[src/rtl/ling_add_if.sv]
// ling_add_if: operand/result handshake bundle for ling_add_pipe.
// When LING_ADD_OVF_EN is defined the bundle also carries the ovf flag.
interface ling_add_if #(
    parameter int WIDTH = 32
);
    logic             in_valid;
    logic             in_ready;
    logic [WIDTH-1:0] x;
    logic [WIDTH-1:0] y;
    logic             cin;
    logic             sub;
    logic             out_valid;
    logic             out_ready;
    logic [WIDTH:0]   s;
`ifdef LING_ADD_OVF_EN
    logic             ovf;
`endif

    modport master (
        output in_valid, x, y, cin, sub, out_ready,
        input  in_ready, out_valid, s
`ifdef LING_ADD_OVF_EN
        , ovf
`endif
    );

    modport slave (
        input  in_valid, x, y, cin, sub, out_ready,
        output in_ready, out_valid, s
`ifdef LING_ADD_OVF_EN
        , ovf
`endif
    );
endinterface

[src/rtl/ling_add_pipe.sv]
// ling_add_pipe: pipelined Ling adder/subtractor. The operand width is cut
// into STAGES segments of SEG bits; stage k adds segment k (LSB first) and
// hands its carry to stage k+1. Valid/ready handshake on both sides with a
// bubble-collapsing pipeline.
// Build option: LING_ADD_OVF_EN adds the registered signed-overflow output ovf.
module ling_add_pipe #(
    parameter int WIDTH  = 32,
    parameter int STAGES = 2
) (
    input  logic      clk,
    input  logic      rst,
    ling_add_if.slave bus
);
    localparam int SEG = WIDTH / STAGES;

    logic [STAGES-1:0] vld_q;
    logic [STAGES-1:0] cy_q;
    logic [STAGES-1:0] rdy;
    logic [STAGES-1:0] src_vld;
    logic [STAGES-1:0] src_cy;
    logic [STAGES-1:0] nxt_cy;
    logic [WIDTH-1:0]  sum_q   [STAGES];
    logic [WIDTH-1:0]  xo_q    [STAGES];
    logic [WIDTH-1:0]  yo_q    [STAGES];
    logic [WIDTH-1:0]  src_sum [STAGES];
    logic [WIDTH-1:0]  src_x   [STAGES];
    logic [WIDTH-1:0]  src_y   [STAGES];
    logic [WIDTH-1:0]  nxt_sum [STAGES];
    logic [SEG:0]      seg_r   [STAGES];

    // One SEG-bit Ling segment. h is the pseudo-carry; the real carry into
    // bit i is t[i-1] & h[i], with t[-1] taken as 1 so h[0] is the seed carry.
    // Returns {carry_out, sum}.
    function automatic logic [SEG:0] ling_seg(input logic [SEG-1:0] a,
                                              input logic [SEG-1:0] b,
                                              input logic           c0);
        logic [SEG-1:0] g;
        logic [SEG-1:0] t;
        logic [SEG-1:0] tprev;
        logic [SEG-1:0] c;
        logic [SEG:0]   h;
        g        = a & b;
        t        = a | b;
        tprev    = t << 1;
        tprev[0] = 1'b1;
        h        = '0;
        c        = '0;
        h[0]     = c0;
        for (int i = 0; i < SEG; i++) begin
            c[i]   = tprev[i] & h[i];
            h[i+1] = g[i] | (tprev[i] & h[i]);
        end
        return {t[SEG-1] & h[SEG], a ^ b ^ c};
    endfunction

    // Stage sources (ports for stage 0, previous register otherwise) and segment sums
    always_comb begin
        src_vld = '0;
        src_cy  = '0;
        nxt_cy  = '0;
        src_sum = '{default: '0};
        src_x   = '{default: '0};
        src_y   = '{default: '0};
        nxt_sum = '{default: '0};
        seg_r   = '{default: '0};
        src_vld[0] = bus.in_valid;
        src_cy[0]  = bus.cin;
        src_x[0]   = bus.x;
        src_y[0]   = bus.sub ? ~bus.y : bus.y;
        for (int k = 1; k < STAGES; k++) begin
            src_vld[k] = vld_q[k-1];
            src_cy[k]  = cy_q[k-1];
            src_sum[k] = sum_q[k-1];
            src_x[k]   = xo_q[k-1];
            src_y[k]   = yo_q[k-1];
        end
        for (int k = 0; k < STAGES; k++) begin
            seg_r[k]                 = ling_seg(src_x[k][k*SEG +: SEG],
                                                src_y[k][k*SEG +: SEG], src_cy[k]);
            nxt_sum[k]               = src_sum[k];
            nxt_sum[k][k*SEG +: SEG] = seg_r[k][SEG-1:0];
            nxt_cy[k]                = seg_r[k][SEG];
        end
    end

    // Stage k may load when it is empty or its contents move on this cycle
    always_comb begin
        rdy           = '0;
        rdy[STAGES-1] = ~vld_q[STAGES-1] | bus.out_ready;
        for (int k = STAGES - 2; k >= 0; k--) begin
            rdy[k] = ~vld_q[k] | rdy[k+1];
        end
    end

    // Pipeline registers; data only loads with a valid beat so s holds otherwise
    always_ff @(posedge clk or posedge rst) begin
        if (rst) begin
            vld_q <= '0;
            cy_q  <= '0;
            for (int k = 0; k < STAGES; k++) begin
                sum_q[k] <= '0;
                xo_q[k]  <= '0;
                yo_q[k]  <= '0;
            end
        end else begin
            for (int k = 0; k < STAGES; k++) begin
                if (rdy[k]) begin
                    vld_q[k] <= src_vld[k];
                    if (src_vld[k]) begin
                        sum_q[k] <= nxt_sum[k];
                        cy_q[k]  <= nxt_cy[k];
                        xo_q[k]  <= src_x[k];
                        yo_q[k]  <= src_y[k];
                    end
                end
            end
        end
    end

    assign bus.in_ready  = rdy[0];
    assign bus.out_valid = vld_q[STAGES-1];
    assign bus.s         = {cy_q[STAGES-1], sum_q[STAGES-1]};

`ifdef LING_ADD_OVF_EN
    logic ovf_q;
    logic nxt_ovf;

    // Carry into the MSB is recovered from the MSB sum bit; overflow when it differs from carry out
    assign nxt_ovf = nxt_cy[STAGES-1] ^ src_x[STAGES-1][WIDTH-1]
                   ^ src_y[STAGES-1][WIDTH-1] ^ nxt_sum[STAGES-1][WIDTH-1];

    // Overflow flag travels with the result in the last stage
    always_ff @(posedge clk or posedge rst) begin
        if (rst) begin
            ovf_q <= 1'b0;
        end else if (rdy[STAGES-1] && src_vld[STAGES-1]) begin
            ovf_q <= nxt_ovf;
        end
    end

    assign bus.ovf = ovf_q;
`endif
endmodule

[src/flat_wrapper.sv]
// flat-port wrapper written by rule: the top's interface ports become plain ports
module ling_add_pipe_flat 
#(
    parameter int WIDTH  = 32,
    parameter int STAGES = 2
)
  (clk, rst, bus_in_valid, bus_x, bus_y, bus_cin, bus_sub, bus_out_ready, bus_in_ready, bus_out_valid, bus_s);
  ling_add_if #(.WIDTH(WIDTH)) bus_i ();
  input  logic clk;
  input  logic rst;
  input wire logic [$bits(bus_i.in_valid)-1:0] bus_in_valid;
  input wire logic [$bits(bus_i.x)-1:0] bus_x;
  input wire logic [$bits(bus_i.y)-1:0] bus_y;
  input wire logic [$bits(bus_i.cin)-1:0] bus_cin;
  input wire logic [$bits(bus_i.sub)-1:0] bus_sub;
  input wire logic [$bits(bus_i.out_ready)-1:0] bus_out_ready;
  output wire logic [$bits(bus_i.in_ready)-1:0] bus_in_ready;
  output wire logic [$bits(bus_i.out_valid)-1:0] bus_out_valid;
  output wire logic [$bits(bus_i.s)-1:0] bus_s;
  assign bus_i.in_valid = bus_in_valid;
  assign bus_i.x = bus_x;
  assign bus_i.y = bus_y;
  assign bus_i.cin = bus_cin;
  assign bus_i.sub = bus_sub;
  assign bus_i.out_ready = bus_out_ready;
  assign bus_in_ready = bus_i.in_ready;
  assign bus_out_valid = bus_i.out_valid;
  assign bus_s = bus_i.s;
  ling_add_pipe #(.WIDTH(WIDTH), .STAGES(STAGES)) u_core (.clk(clk), .rst(rst), .bus(bus_i));
endmodule
[config.mk]
export PLATFORM = ihp-sg13g2
export DESIGN_NAME = ling_add_pipe_flat
export DESIGN_NICKNAME = d
export VERILOG_FILES = /design/src/rtl/ling_add_if.sv /design/src/rtl/ling_add_pipe.sv /design/src/flat_wrapper.sv
export SDC_FILE = /design/constraint.sdc
export NUM_CORES = 1
export LEC_CHECK = 0
export BUFFER_PORTS_ARGS = -buffer_cell sg13g2_buf_2
export CAP_MARGIN = 20
export CORE_MARGIN = 20
export CORE_UTILIZATION = 40
export DETAILED_ROUTE_END_ITERATION = 6
export SLEW_MARGIN = 10
export SYNTH_ARGS = -nofsm -noshare
export SYNTH_HDL_FRONTEND = slang
export SYNTH_SLANG_ARGS = --single-unit
[constraint.sdc]
create_clock -name clk -period 3 [get_ports clk]
set_input_delay 0.45 -clock clk [delete_from_list [all_inputs] [get_ports clk]]
set_output_delay 0.45 -clock clk [all_outputs]
set_load 0.03 [all_outputs]
* Yosys cells after proc, flatten, opt, wreduce, memory -nomap -nowiden
Cells that the tools add are included.
Operators by class: bitwise logic cells 77, multiplexer cells 1, reduce and logical (&&, ||, !) cells 2
Operators with widths (number):
- $xor A16 B16 Y16 | 4
- $or A1 B1 Y1 | 34
- $and A1 B1 Y1 | 32
- $and A16 B16 Y16 | 2
- $mux W32 | 1
- $not A32 Y32 | 1
- $or A16 B16 Y16 | 2
- $reduce_and A2 Y1 | 2
- $not A1 Y1 | 2
Storage, ports and cells: logic and storage cells 88, register bits 116, input port bits 70

* Longest topological paths before layout
Gate-level depths: netlist (run 1).
word-level depth 35, gate-level depth with buffers 16, mapped depth without buffers 14

* Worst setup path after synthesis (run 1)
OpenSTA, ideal clock, no wires.
path kind input -> register, start in bus_y[0], end reg u_core.cy_q[0], setup slack 0.627 ns, data required time 2.871 ns, buffers on the path 1, stages on the path 15, data arrival time 2.244 ns, cells stage by stage buf_8 > and2_1 > a22oi_1 > o21ai_1 > o21ai_1 > nand4_1 > nand2_1 > nand3_1 > a22oi_1 > nor4_1 > nor4_2 > o21ai_1 > o21ai_1 > a21oi_1 > o21ai_1
Between the ends: cells in the longest elaborated chain, start to end 35, elaborated cells on any way between the ends 36
Ends and longest elaborated chain:
- start: declaration | RTL line flat_wrapper.sv:13 | input wire logic [$bits(bus_i.y)-1:0] bus_y;
- $not A32 Y32 | RTL line ling_add_pipe.sv:69 | src_y[0] = bus.sub ? ~bus.y : bus.y;
- $mux W32 (*) | RTL line ling_add_pipe.sv:69
- $and A16 B16 Y16 | RTL line ling_add_pipe.sv:42 | g = a & b;
- $or A1 B1 Y1 | RTL line ling_add_pipe.sv:51 | h[i+1] = g[i] | (tprev[i] & h[i]);
- $and A1 B1 Y1 (*) | RTL line ling_add_pipe.sv:51
- $or A1 B1 Y1 (*) | RTL line ling_add_pipe.sv:51
- $and A1 B1 Y1 (*) | RTL line ling_add_pipe.sv:51
- $or A1 B1 Y1 (*) | RTL line ling_add_pipe.sv:51
- [... 19 more ...]
- $or A1 B1 Y1 (*) | RTL line ling_add_pipe.sv:51
- $and A1 B1 Y1 (*) | RTL line ling_add_pipe.sv:51
- $or A1 B1 Y1 (*) | RTL line ling_add_pipe.sv:51
- $and A1 B1 Y1 (*) | RTL line ling_add_pipe.sv:51
- $or A1 B1 Y1 (*) | RTL line ling_add_pipe.sv:51
- $and A1 B1 Y1 (*) | RTL line ling_add_pipe.sv:51
- $or A1 B1 Y1 (*) | RTL line ling_add_pipe.sv:51
- $and A1 B1 Y1 (*) | RTL line ling_add_pipe.sv:53 | return {t[SEG-1] & h[SEG], a ^ b ^ c};
- end signal: indexed assignment | RTL line ling_add_pipe.sv:111 | cy_q[k] <= nxt_cy[k];
- end: declaration | RTL line ling_add_pipe.sv:17 | logic [STAGES-1:0] cy_q;
Mark *: on every way between the ends. The rest lies on a longest branch, timed or not. A chain may end at the register's enable or synchronous reset.

* Worst setup path in the final report (run 1)
start in bus_sub, end reg u_core.cy_q[0]
Between the ends: cells in the longest elaborated chain, start to end 34, elaborated cells on any way between the ends 35
Ends and longest elaborated chain:
- start: declaration | RTL line flat_wrapper.sv:15 | input wire logic [$bits(bus_i.sub)-1:0] bus_sub;
- $mux W32 (*) | RTL line ling_add_pipe.sv:69
- $and A16 B16 Y16 | RTL line ling_add_pipe.sv:42
- $or A1 B1 Y1 | RTL line ling_add_pipe.sv:51
- $and A1 B1 Y1 | RTL line ling_add_pipe.sv:51
- $or A1 B1 Y1 | RTL line ling_add_pipe.sv:51
- $and A1 B1 Y1 | RTL line ling_add_pipe.sv:51
- $or A1 B1 Y1 | RTL line ling_add_pipe.sv:51
- $and A1 B1 Y1 | RTL line ling_add_pipe.sv:51
- [... 18 more ...]
- $or A1 B1 Y1 | RTL line ling_add_pipe.sv:51
- $and A1 B1 Y1 | RTL line ling_add_pipe.sv:51
- $or A1 B1 Y1 | RTL line ling_add_pipe.sv:51
- $and A1 B1 Y1 | RTL line ling_add_pipe.sv:51
- $or A1 B1 Y1 | RTL line ling_add_pipe.sv:51
- $and A1 B1 Y1 | RTL line ling_add_pipe.sv:51
- $or A1 B1 Y1 | RTL line ling_add_pipe.sv:51
- $and A1 B1 Y1 (*) | RTL line ling_add_pipe.sv:53
Marks and branches as above.

==> impl_metrics.json, run 1 <==
{
  "fin_crit_ns": 2.610,
  "pwr-share-comb": 0.229,
  "ir_drop_uv": 3805,
  "path_clk_slew_ns": 0.03,
  "crit_family": "simple AND/OR/NAND/NOR gates",
  "drc_errors": 0,
  "grt_pass1_vias": 4634,
  "tightest_slew_ns": 0.4337,
  "via_per_inst": 6.118,
  "failed_checks": "max-fanout violations",
  "crit_arrival_ns": 2.77,
  "dr_total_vias": 4546,
  "dieArea_sq_um": 37710,
  "cp.required_ns": 3.16,
  "ys_ff_latch": 84,
  "slew-limit-headroom": 0.8270,
  "ant_nets": 0,
  "antenna_found_initial": 0,
  "drtIter0Drc": 207,
  "grt_usage": 0.06691,
  "power.leakage_nw": 813.2,
  "pwr-share-seq": 0.491,
  "drt-metal2-wl_um": 10110,
  "cts_sinks": 84,
  "worst-path-buf-inv": 3,
  "grt_setup_unrepaired": "no",
  "pin_count": 105,
  "die_x_um": 194.2,
  "status": "finished with violations",
  "hp-class": "reg -> reg",
  "slew_viol_final": 0,
  "final_util": 0.4846,
  "syn_inst": 605,
  "grt_max_degree": 17,
  "setup_tns_ns": 0,
  "postCtsHoldBufs": 0,
  "slowest_delay_ns": 0.28,
  "synth_cell_types": 31,
  "grt_overflow": 0,
  "crit_slowest_cell": "nor4_2",
  "cpMostUsedCell": "o21ai_1",
  "path_cells": "buf_2, buf_1, buf_2, xor2_1, nor2_1, nor2_1, nand4_1, nand2_1, nand3_1, a22oi_1, nor4_1, nor4_2, o21ai_1, o21ai_1, a21oi_1, o21ai_1",
  "clock_latency_ns": 0.30,
  "post-cts-setup-buffer-count": 0,
  "drt_pass1_iterations": 4,
  "start_util": 0.4095,
  "fillCellCount": 1378,
  "core_sq_um": 23220,
  "power_density_nw_per_um2": 373.0,
  "avgSynthCellArea_sq_um": 15.72,
  "fanout_violations": 1,
  "ys_warn_count": 1,
  "clockPowerShare": 0.281,
  "cts_made_buffers": 17,
  "cts-resized-gates": 0,
  "placement_rows": 40,
  "cp_max_fo": 8,
  "tritoncts": "built",
  "drive_gt1_frac": 0.1682,
  "htreeDepth": 4,
  "power.switching_w": 0.001060,
  "drv_cap": 0,
  "wl_metal3_um": 8161,
  "highest_layer": "Metal4",
  "synth_area_sq_um": 9511,
  "routedWlPerCell_um": 25.21,
  "die_y_um": 194.2,
  "cp-start-kind": "input pin",
  "yosysSeqAreaShare": 0.4327,
  "metal4_length_um": 451,
  "grt_pass1_wl_um": 29050,
  "hold_viol": 0,
  "routed_wl_um": 18730,
  "period_share": 0.8701,
  "intPower_w": 0.003137,
  "synth_ff_type": "dfrbpq_1",
  "diodes": 0,
  "p_sw_frac": 0.2525,
  "fin_nets": 803,
  "syn_nets": 675,
  "taps": 0,
  "timing.fmax_mhz": 383.1,
  "path_class": "in -> reg",
  "setup_viol": 0,
  "portBuffers": 104,
  "area.growth.synth_to_final_pct": 18.33,
  "clock_skew_ns": 0.008335,
  "clockBufferDepth": 2,
  "crit_path_end_kind": "flop",
  "root_buffer": "buf_8",
  "hpwl_um": 15150,
  "globalplace.congestion": 0.5191
}
-- stage by stage --
| step | cells | setup WS, ns | hold WS (ns) | area [sq um] | total power [W] |
|---|---|---|---|---|---|
| after floorplan | 605 | 0.6270 | 0.2621 | 9511 | 0.002719 |
| after global placement | 714 | 0.2908 | 0.2707 | 10440 | 0.003021 |
| after detailed placement | 714 | 0.1338 | 0.2747 | 10440 | 0.003047 |
| after CTS | 743 | 0.4424 | 0.2832 | 11250 | 0.004243 |
| after global routing | 743 | 0.1272 | 0.2963 | 11250 | 0.004386 |
| final | 743 | 0.3896 | 0.2793 | 11250 | 0.004198 |
-- worst paths after layout --
check / from / endpoint / slack [ns] / cells past startpoint
min: u_core.bus.s[20] / u_core.bus.s[20] / 0.28 / 2
max in group asynchronous: rst / u_core.nxt_sum[6] / 1.80 / 5
min reg2reg: u_core.bus.s[20] / u_core.bus.s[20] / 0.28 / 2
min in group asynchronous: rst / u_core.bus.s[8] / 0.47 / 2
max: bus_sub / u_core.cy_q[0] / 0.39 / 16
max reg2reg: u_core.src_x[16] / u_core.bus.s[30] / 0.52 / 14
-- layout by cell type, fill, tap and decap left out, drive strengths merged, types with 16 or more instances in the layout --
cell type	synthesis	layout
o21ai	81	81
dfrbpq	84	84
nand2	78	78
xnor2	70	70
buf	37	163
nor2	31	31
nand2b	16	16
a21oi	42	42
inv	16	28
xor2	18	18
mux2	35	35
-- sequential cells by signal, summed over array words and instances (netlist names) --
register and cells:
u_core.src_y 16, u_core.cy_q 2, u_core.bus.s 32, u_core.vld_q 2, u_core.nxt_sum 16, u_core.src_x 16
-- worst register-to-register path, stage by stage (launching register included) --
cell and delay, ns:
dfrbpq_1 0.21, o21ai_1 0.17, nand3_1 0.17, a21oi_1 0.14, o21ai_1 0.10, o21ai_1 0.11
a221oi_1 0.27, o21ai_1 0.18, nand3_1 0.13, o21ai_1 0.06, nand3_1 0.14, o21ai_1 0.20
a21oi_1 0.24, xnor2_1 0.15, o21ai_1 0.09
-- power by group through the flow --
stage               sequential (W)  combinational [W]  clock [W]
CTS                        0.00207           0.000974    0.00120
global placement           0.00207           0.000950          0
global route               0.00209            0.00105    0.00124
finish                     0.00206           0.000960    0.00118
floorplan                  0.00220           0.000517          0
detailed placement         0.00208           0.000971          0
-- cell families (layout without fill, tap and decap cells) --
family | count (synthesis) | count (layout) | synth area share
AO/OA/AOI/OAI | 139 | 139 | 0.1381
XOR/XNOR | 88 | 88 | 0.1343
multiplexers | 35 | 35 | 0.06677
flip-flops | 84 | 84 | 0.4327
AND/OR/NAND/NOR | 206 | 206 | 0.1850
buffers and inverters | 53 | 191 | 0.04311
-- synthesized netlist by cell type, types with 2 or more instances --
cell type	count	area [sq um]
a21o_1	3	38.10
a21oi_1	42	381.0
a221oi_1	5	72.58
a22oi_1	8	86.79
and2_1	15	136.1
and3_1	2	25.40
buf_1	30	217.7
buf_2	3	27.22
buf_4	2	29.03
buf_8	2	47.17
dfrbpq_1	84	4115
inv_1	15	81.65
mux2_1	35	635.0
nand2_1	78	566.1
nand2b_1	16	145.2
nand3_1	13	117.9
nand3b_1	6	76.20
nand4_1	8	87.09
nor2_1	31	225.0
nor2b_1	6	54.43
nor3_1	11	99.79
nor4_1	3	32.66
o21ai_1	81	734.8
or2_1	10	90.72
or3_1	4	50.80
xnor2_1	70	1016
xor2_1	18	261.3
-- per-layer routing --
metal	GRT usage	vias to the layer above
Metal1	-	2381
Metal2	0.1714	2078
Metal5	0	-
Metal3	0.1029	87
Metal4	0.0009576	0
-- cell type report --
class / instances / area, sq um / share of cell area
clock buffer: 17 / 749.3 / 0.06658
multi-input combinational: 468 / 4986 / 0.4430
sequential: 84 / 4115 / 0.3656
inverter: 16 / 88.91 / 0.007899
timing repair buffer: 146 / 1250 / 0.1111
clock inverter: 12 / 65.32 / 0.005804
(Power assumes the default switching activity.)
==> inputs of run 2 (changes only) <==
- CORE_UTILIZATION: 40 -> 46
- PLACE_DENSITY: not set -> 0.68
- TNS_END_PERCENT: not set -> 100
==> run 2 against run 1 <==
Net effect:
- the run still ends with max-fanout violations unresolved
- routed wire length down 0.45%
- power is essentially flat
- die area decreased by 10%
- via count decreased by 2.3%
- critical path type unchanged
- clock skew barely moved
- flip-flop and latch count unchanged
- maximum frequency up 4.7%
- setup slack better by 0.12 ns
- global-route usage up 0.92 points
- final area grew 0.13%
- hold slack about the same
==> impl_metrics.json, run 2 (synthesized netlist as in run 1, its figures left out) <==
{
  "crit_cells": 15,
  "total_power_w": 0.004201,
  "hold_viol": 0,
  "setup_viol": 0,
  "period_share": 0.8314,
  "grt_pass1_vias": 4595,
  "post-cts-setup-buffer-count": 0,
  "root_buffer": "buf_8",
  "wl_metal3_um": 8396,
  "clockPowerShare": 0.280,
  "ant_nets": 0,
  "failed_checks": "max-fanout violations",
  "regArea_sq_um": 4115,
  "cp.required_ns": 3.16,
  "antenna_found_initial": 0,
  "pwr-share-comb": 0.230,
  "drv_cap": 0,
  "grt_usage": 0.07610,
  "pwr-share-seq": 0.490,
  "ir_drop_uv": 7660,
  "cp-startpoint": "bus_sub",
  "fin_nets": 805,
  "rrSetupSlack_ns": 0.57,
  "portBuffers": 104,
  "tightest_slew_ns": 0.3661,
  "p_sw_frac": 0.2530,
  "slew-limit-headroom": 0.8540,
  "intPower_w": 0.003138,
  "path_class": "in -> reg",
  "clockBufferDepth": 2,
  "status": "finished with violations",
  "cp-start-kind": "input pin",
  "slew_viol_final": 0,
  "diodes": 0,
  "cts-resized-gates": 0,
  "pin_count": 105,
  "grt_max_degree": 17,
  "taps": 0,
  "setup_tns_ns": 0,
  "start_util": 0.4738,
  "fanout_violations": 1,
  "crit_path_end_kind": "flop",
  "htreeDepth": 4,
  "critPathCapture": "u_core.cy_q[0]",
  "multiInputGateArea_sq_um": 4986,
  "layout_commonest_cell": "buf_2",
  "area.growth.synth_to_final_pct": 18.48,
  "hp-class": "reg -> reg",
  "mostFrequentLayoutCells": "105 x buf_2, 84 x dfrbpq_1, 81 x o21ai_1",
  "power.switching_w": 0.001063,
  "die_y_um": 183.8,
  "dr_total_vias": 4440,
  "core_sq_um": 20070,
  "placement_rows": 37,
  "path_cells": "buf_2, and2_1, a22oi_1, o21ai_1, o21ai_1, nand4_1, nand2_1, nand3_1, a22oi_1, nor4_1, nor4_2, a221oi_1, nand4_1, nand4_1, o21ai_1",
  "drt-metal2-wl_um": 10060,
  "via_per_inst": 5.960,
  "largest_reg_flops": 32,
  "fillCellCount": 1116,
  "clock_skew_ns": 0.008393,
  "drc_errors": 0,
  "drtIter0Drc": 245,
  "slowest_delay_ns": 0.29,
  "reg2reg_depth": 14,
  "grt_pass1_wl_um": 29670,
  "dieArea_sq_um": 33780,
  "globalplace.congestion": 0.5291,
  "highest_layer": "Metal4",
  "reg2reg_from": "u_core.cy_q[0]",
  "drive_gt1_frac": 0.1678,
  "fin_crit_ns": 2.494,
  "crit_slowest_cell": "nor4_2",
  "hpwl_um": 15040,
  "path_clk_slew_ns": 0.03,
  "cts_made_buffers": 17,
  "r2r_end": "u_core.bus.s[30]",
  "drt_pass1_iterations": 4,
  "crit_arrival_ns": 2.65,
  "routed_wl_um": 18640,
  "worst-path-buf-inv": 1,
  "grt_overflow": 0,
  "cts_sinks": 84,
  "routedWlPerCell_um": 25.02,
  "cp_max_fo": 7,
  "grt_setup_unrepaired": "no",
  "timing.fmax_mhz": 400.9,
  "power_density_nw_per_um2": 372.8,
  "crit_family": "simple AND/OR/NAND/NOR gates",
  "power.leakage_nw": 621.6,
  "tritoncts": "built",
  "clock_latency_ns": 0.30,
  "die_x_um": 183.8,
  "metal4_length_um": 189,
  "postCtsHoldBufs": 0
}
[run 2: power by group through the flow]
stage          sequential, W  clock [W]  combinational, W
3_3_place_gp         0.00206          0          0.000956
3_5_place_dp         0.00207          0          0.000975
6_report             0.00206    0.00118          0.000966
5_1_grt              0.00209    0.00123           0.00106
4_1_cts              0.00206    0.00119          0.000978
2_1_floorplan        0.00220          0          0.000517
[run 2: layout make-up]
| class | instances | share of cell area |
|---|---|---|
| Clock inverter | 12 | 0.005796 |
| Multi-Input combinational cell | 468 | 0.4424 |
| Timing Repair Buffer | 148 | 0.1122 |
| Clock buffer | 17 | 0.06650 |
| Inverter | 16 | 0.007889 |
| Sequential cell | 84 | 0.3652 |
[run 2: metal layers]
layer,vias up,global-route usage
Metal1,2391,-
Metal2,1994,0.1900
Metal3,55,0.1220
Metal4,0,0.0002687
Metal5,-,0
[run 2: tightest hold or removal path: stages, from the launching register on]
cell	delay, ns
dfrbpq_1	0.17
nand2_1	0.04
o21ai_1	0.04
[run 2: stage by stage]
stage / setup slack (ns) / hold WS (ns) / instances / utilization / area (sq um)
finish: 0.5057 / 0.2792 / 745 / 0.5614 / 11270
global route: 0.1760 / 0.2948 / 745 / 0.5614 / 11270
CTS: 0.5211 / 0.2838 / 745 / 0.5614 / 11270
detailed placement: 0.2311 / 0.2756 / 716 / 0.5208 / 10450
global placement: 0.3846 / 0.2699 / 716 / 0.5208 / 10450
floorplan: 0.6270 / 0.2621 / 605 / - / 9511
[run 2: worst min-delay path by stage]
stage / from / to / slack [ns] / depth (start not counted)
detailed placement: u_core.nxt_sum[7] / u_core.nxt_sum[7] / 0.28 / 2
global route: u_core.nxt_sum[10] / u_core.nxt_sum[10] / 0.29 / 2
CTS: u_core.nxt_sum[7] / u_core.nxt_sum[7] / 0.28 / 2
floorplan: u_core.nxt_sum[4] / u_core.nxt_sum[4] / 0.26 / 2
finish: u_core.bus.s[21] / u_core.bus.s[21] / 0.28 / 2
global placement: u_core.bus.s[20] / u_core.bus.s[20] / 0.27 / 2
==> inputs of run 3 (changes only) <==
- clock period: 3 -> 2.55 ns (I/O delays scaled with it)
==> run 3 against run 2 <==
Net effect:
- register-to-register slack got worse by 0.29 ns
- global-route usage about the same
- clock skew decreased by 0.0037 ns
- cell count increased by 1.7%
- the run still ends with max-fanout violations unresolved
- setup slack got worse by 0.32 ns
- non-clock buffer count increased by 13
- combinational power increased by 21%
- critical path type unchanged
- final area increased by 1.3%
- largest power group unchanged
- highest routed layer unchanged
- routed wire length increased by 1.9%
- via count increased by 2.6%
==> impl_metrics.json, run 3 (synthesized netlist as in run 1, its figures left out) <==
{
  "path_clk_slew_ns": 0.03,
  "reg2reg_from": "u_core.cy_q[0]",
  "cp-start-kind": "input pin",
  "area.growth.synth_to_final_pct": 20.01,
  "grt_pass1_wl_um": 29890,
  "clockBufferDepth": 2,
  "worstHoldStart": "bus_in_valid",
  "drive_gt1_frac": 0.1768,
  "crit_path_end_kind": "flop",
  "power.leakage_nw": 610.4,
  "pin_count": 105,
  "hold_ws_ns": 0.2707,
  "via_per_inst": 6.011,
  "grt_max_degree": 17,
  "setup_viol": 0,
  "die_y_um": 183.8,
  "hold_viol": 0,
  "antenna_found_initial": 0,
  "reg2reg_depth": 16,
  "drt-metal2-wl_um": 10290,
  "power_density_nw_per_um2": 435.0,
  "core_sq_um": 20070,
  "taps": 0,
  "placement_rows": 37,
  "fanout_violations": 1,
  "cp.required_ns": 2.72,
  "slew_viol_final": 0,
  "grt_pass1_vias": 4649,
  "diodes": 0,
  "timing.fmax_mhz": 423.7,
  "hp-class": "in -> reg",
  "cts_made_buffers": 17,
  "grt_usage": 0.07621,
  "tightest_slew_ns": 0.2690,
  "dieArea_sq_um": 33780,
  "period_share": 0.9256,
  "hold_depth": 2,
  "slew-limit-headroom": 0.8927,
  "ir_drop_uv": 10090,
  "drv_cap": 0,
  "clock_skew_ns": 0.004655,
  "drc_errors": 0,
  "root_buffer": "buf_8",
  "final_util": 0.5687,
  "die_x_um": 183.8,
  "mostFrequentLayoutCells": "109 x buf_2, 84 x dfrbpq_1, 81 x o21ai_1",
  "start_util": 0.4738,
  "drt_pass1_iterations": 4,
  "metal4_length_um": 380,
  "crit_arrival_ns": 2.53,
  "cts_sinks": 84,
  "grt_overflow": 0,
  "hpwl_um": 15640,
  "largest_reg_flops": 32,
  "dp.cells": 722,
  "portBuffers": 104,
  "highest_layer": "Metal4",
  "fin_crit_ns": 2.360,
  "hold_end": "u_core.vld_q[0]",
  "rrSetupSlack_ns": 0.28,
  "fin_nets": 818,
  "layout_commonest_cell": "buf_2",
  "clock_latency_ns": 0.29,
  "routed_wl_um": 19010,
  "status": "finished with violations",
  "r2r_end": "u_core.bus.s[30]",
  "tritoncts": "built",
  "globalplace.congestion": 0.5380,
  "htreeDepth": 4,
  "routedWlPerCell_um": 25.07,
  "setup_tns_ns": 0,
  "drtIter0Drc": 253,
  "ant_nets": 0,
  "path_class": "in -> reg",
  "wl_metal3_um": 8331,
  "dr_total_vias": 4556,
  "fin_cells": 758,
  "cp_max_fo": 8,
  "failed_checks": "max-fanout violations"
}
run 3: cell type report:
| class | count | area [sq um] |
|---|---|---|
| flip-flops and latches | 84 | 4115 |
| fillers | 1122 | 8658 |
| inverters | 16 | 88.91 |
| clock buffers | 17 | 749.3 |
| clock inverters | 12 | 65.32 |
| repair buffers | 161 | 1366 |
| multi-input cells | 468 | 5030 |
run 3: power by group:
group	switching, W	internal, W	total [W]
registers	0.000165	0.00226	0.00242
clock network	0.000421	0.000952	0.00137
logic	0.000673	0.000496	0.00117
run 3: how the worst max path moves through the flow:
stage / start / to
floorplan: bus_y[0] / u_core.cy_q[0]
global placement: bus_sub / u_core.cy_q[0]
detailed placement: bus_sub / u_core.cy_q[0]
CTS: u_core.cy_q[0] / u_core.bus.s[30]
global route: bus_sub / u_core.nxt_sum[14]
finish: bus_sub / u_core.nxt_sum[15]
run 3: worst max-delay path, cell delays in order:
cell and delay (ns):
buf_2 0.09, buf_1 0.18, nand3b_1 0.15, a21oi_1 0.11
nand2_1 0.08, buf_1 0.10, nand4_1 0.06, nand3_1 0.15
nand3_1 0.08, a22oi_1 0.17, nor4_2 0.19, nor4_2 0.08
buf_2 0.10, a221oi_1 0.23, nand2_1 0.16, o21ai_1 0.13
nand3_1 0.09
run 3: layer usage:
metal / GRT usage / up-vias
Metal5: 0 / -
Metal4: 0 / 0
Metal3: 0.1184 / 94
Metal2: 0.1955 / 2050
Metal1: - / 2412
run 3: per-stage QoR:
stage	cell area [sq um]	setup slack (ns)	total power [W]
6_report	11410	0.1897	0.004966
5_1_grt	11410	-0.02640	0.005180
4_1_cts	11310	0.06268	0.004989
3_5_place_dp	10500	-0.07900	0.003602
3_3_place_gp	10500	0.05091	0.003559
2_1_floorplan	9511	0.2445	0.003199
run 3: timing repair:
action                                 in CTS  in global routing
gates resized for setup                     0                  5
hold buffers                                0                  0
endpoints found under the hold margin       0                  0
setup endpoints to repair                   0                  6
setup buffers                               0                  7
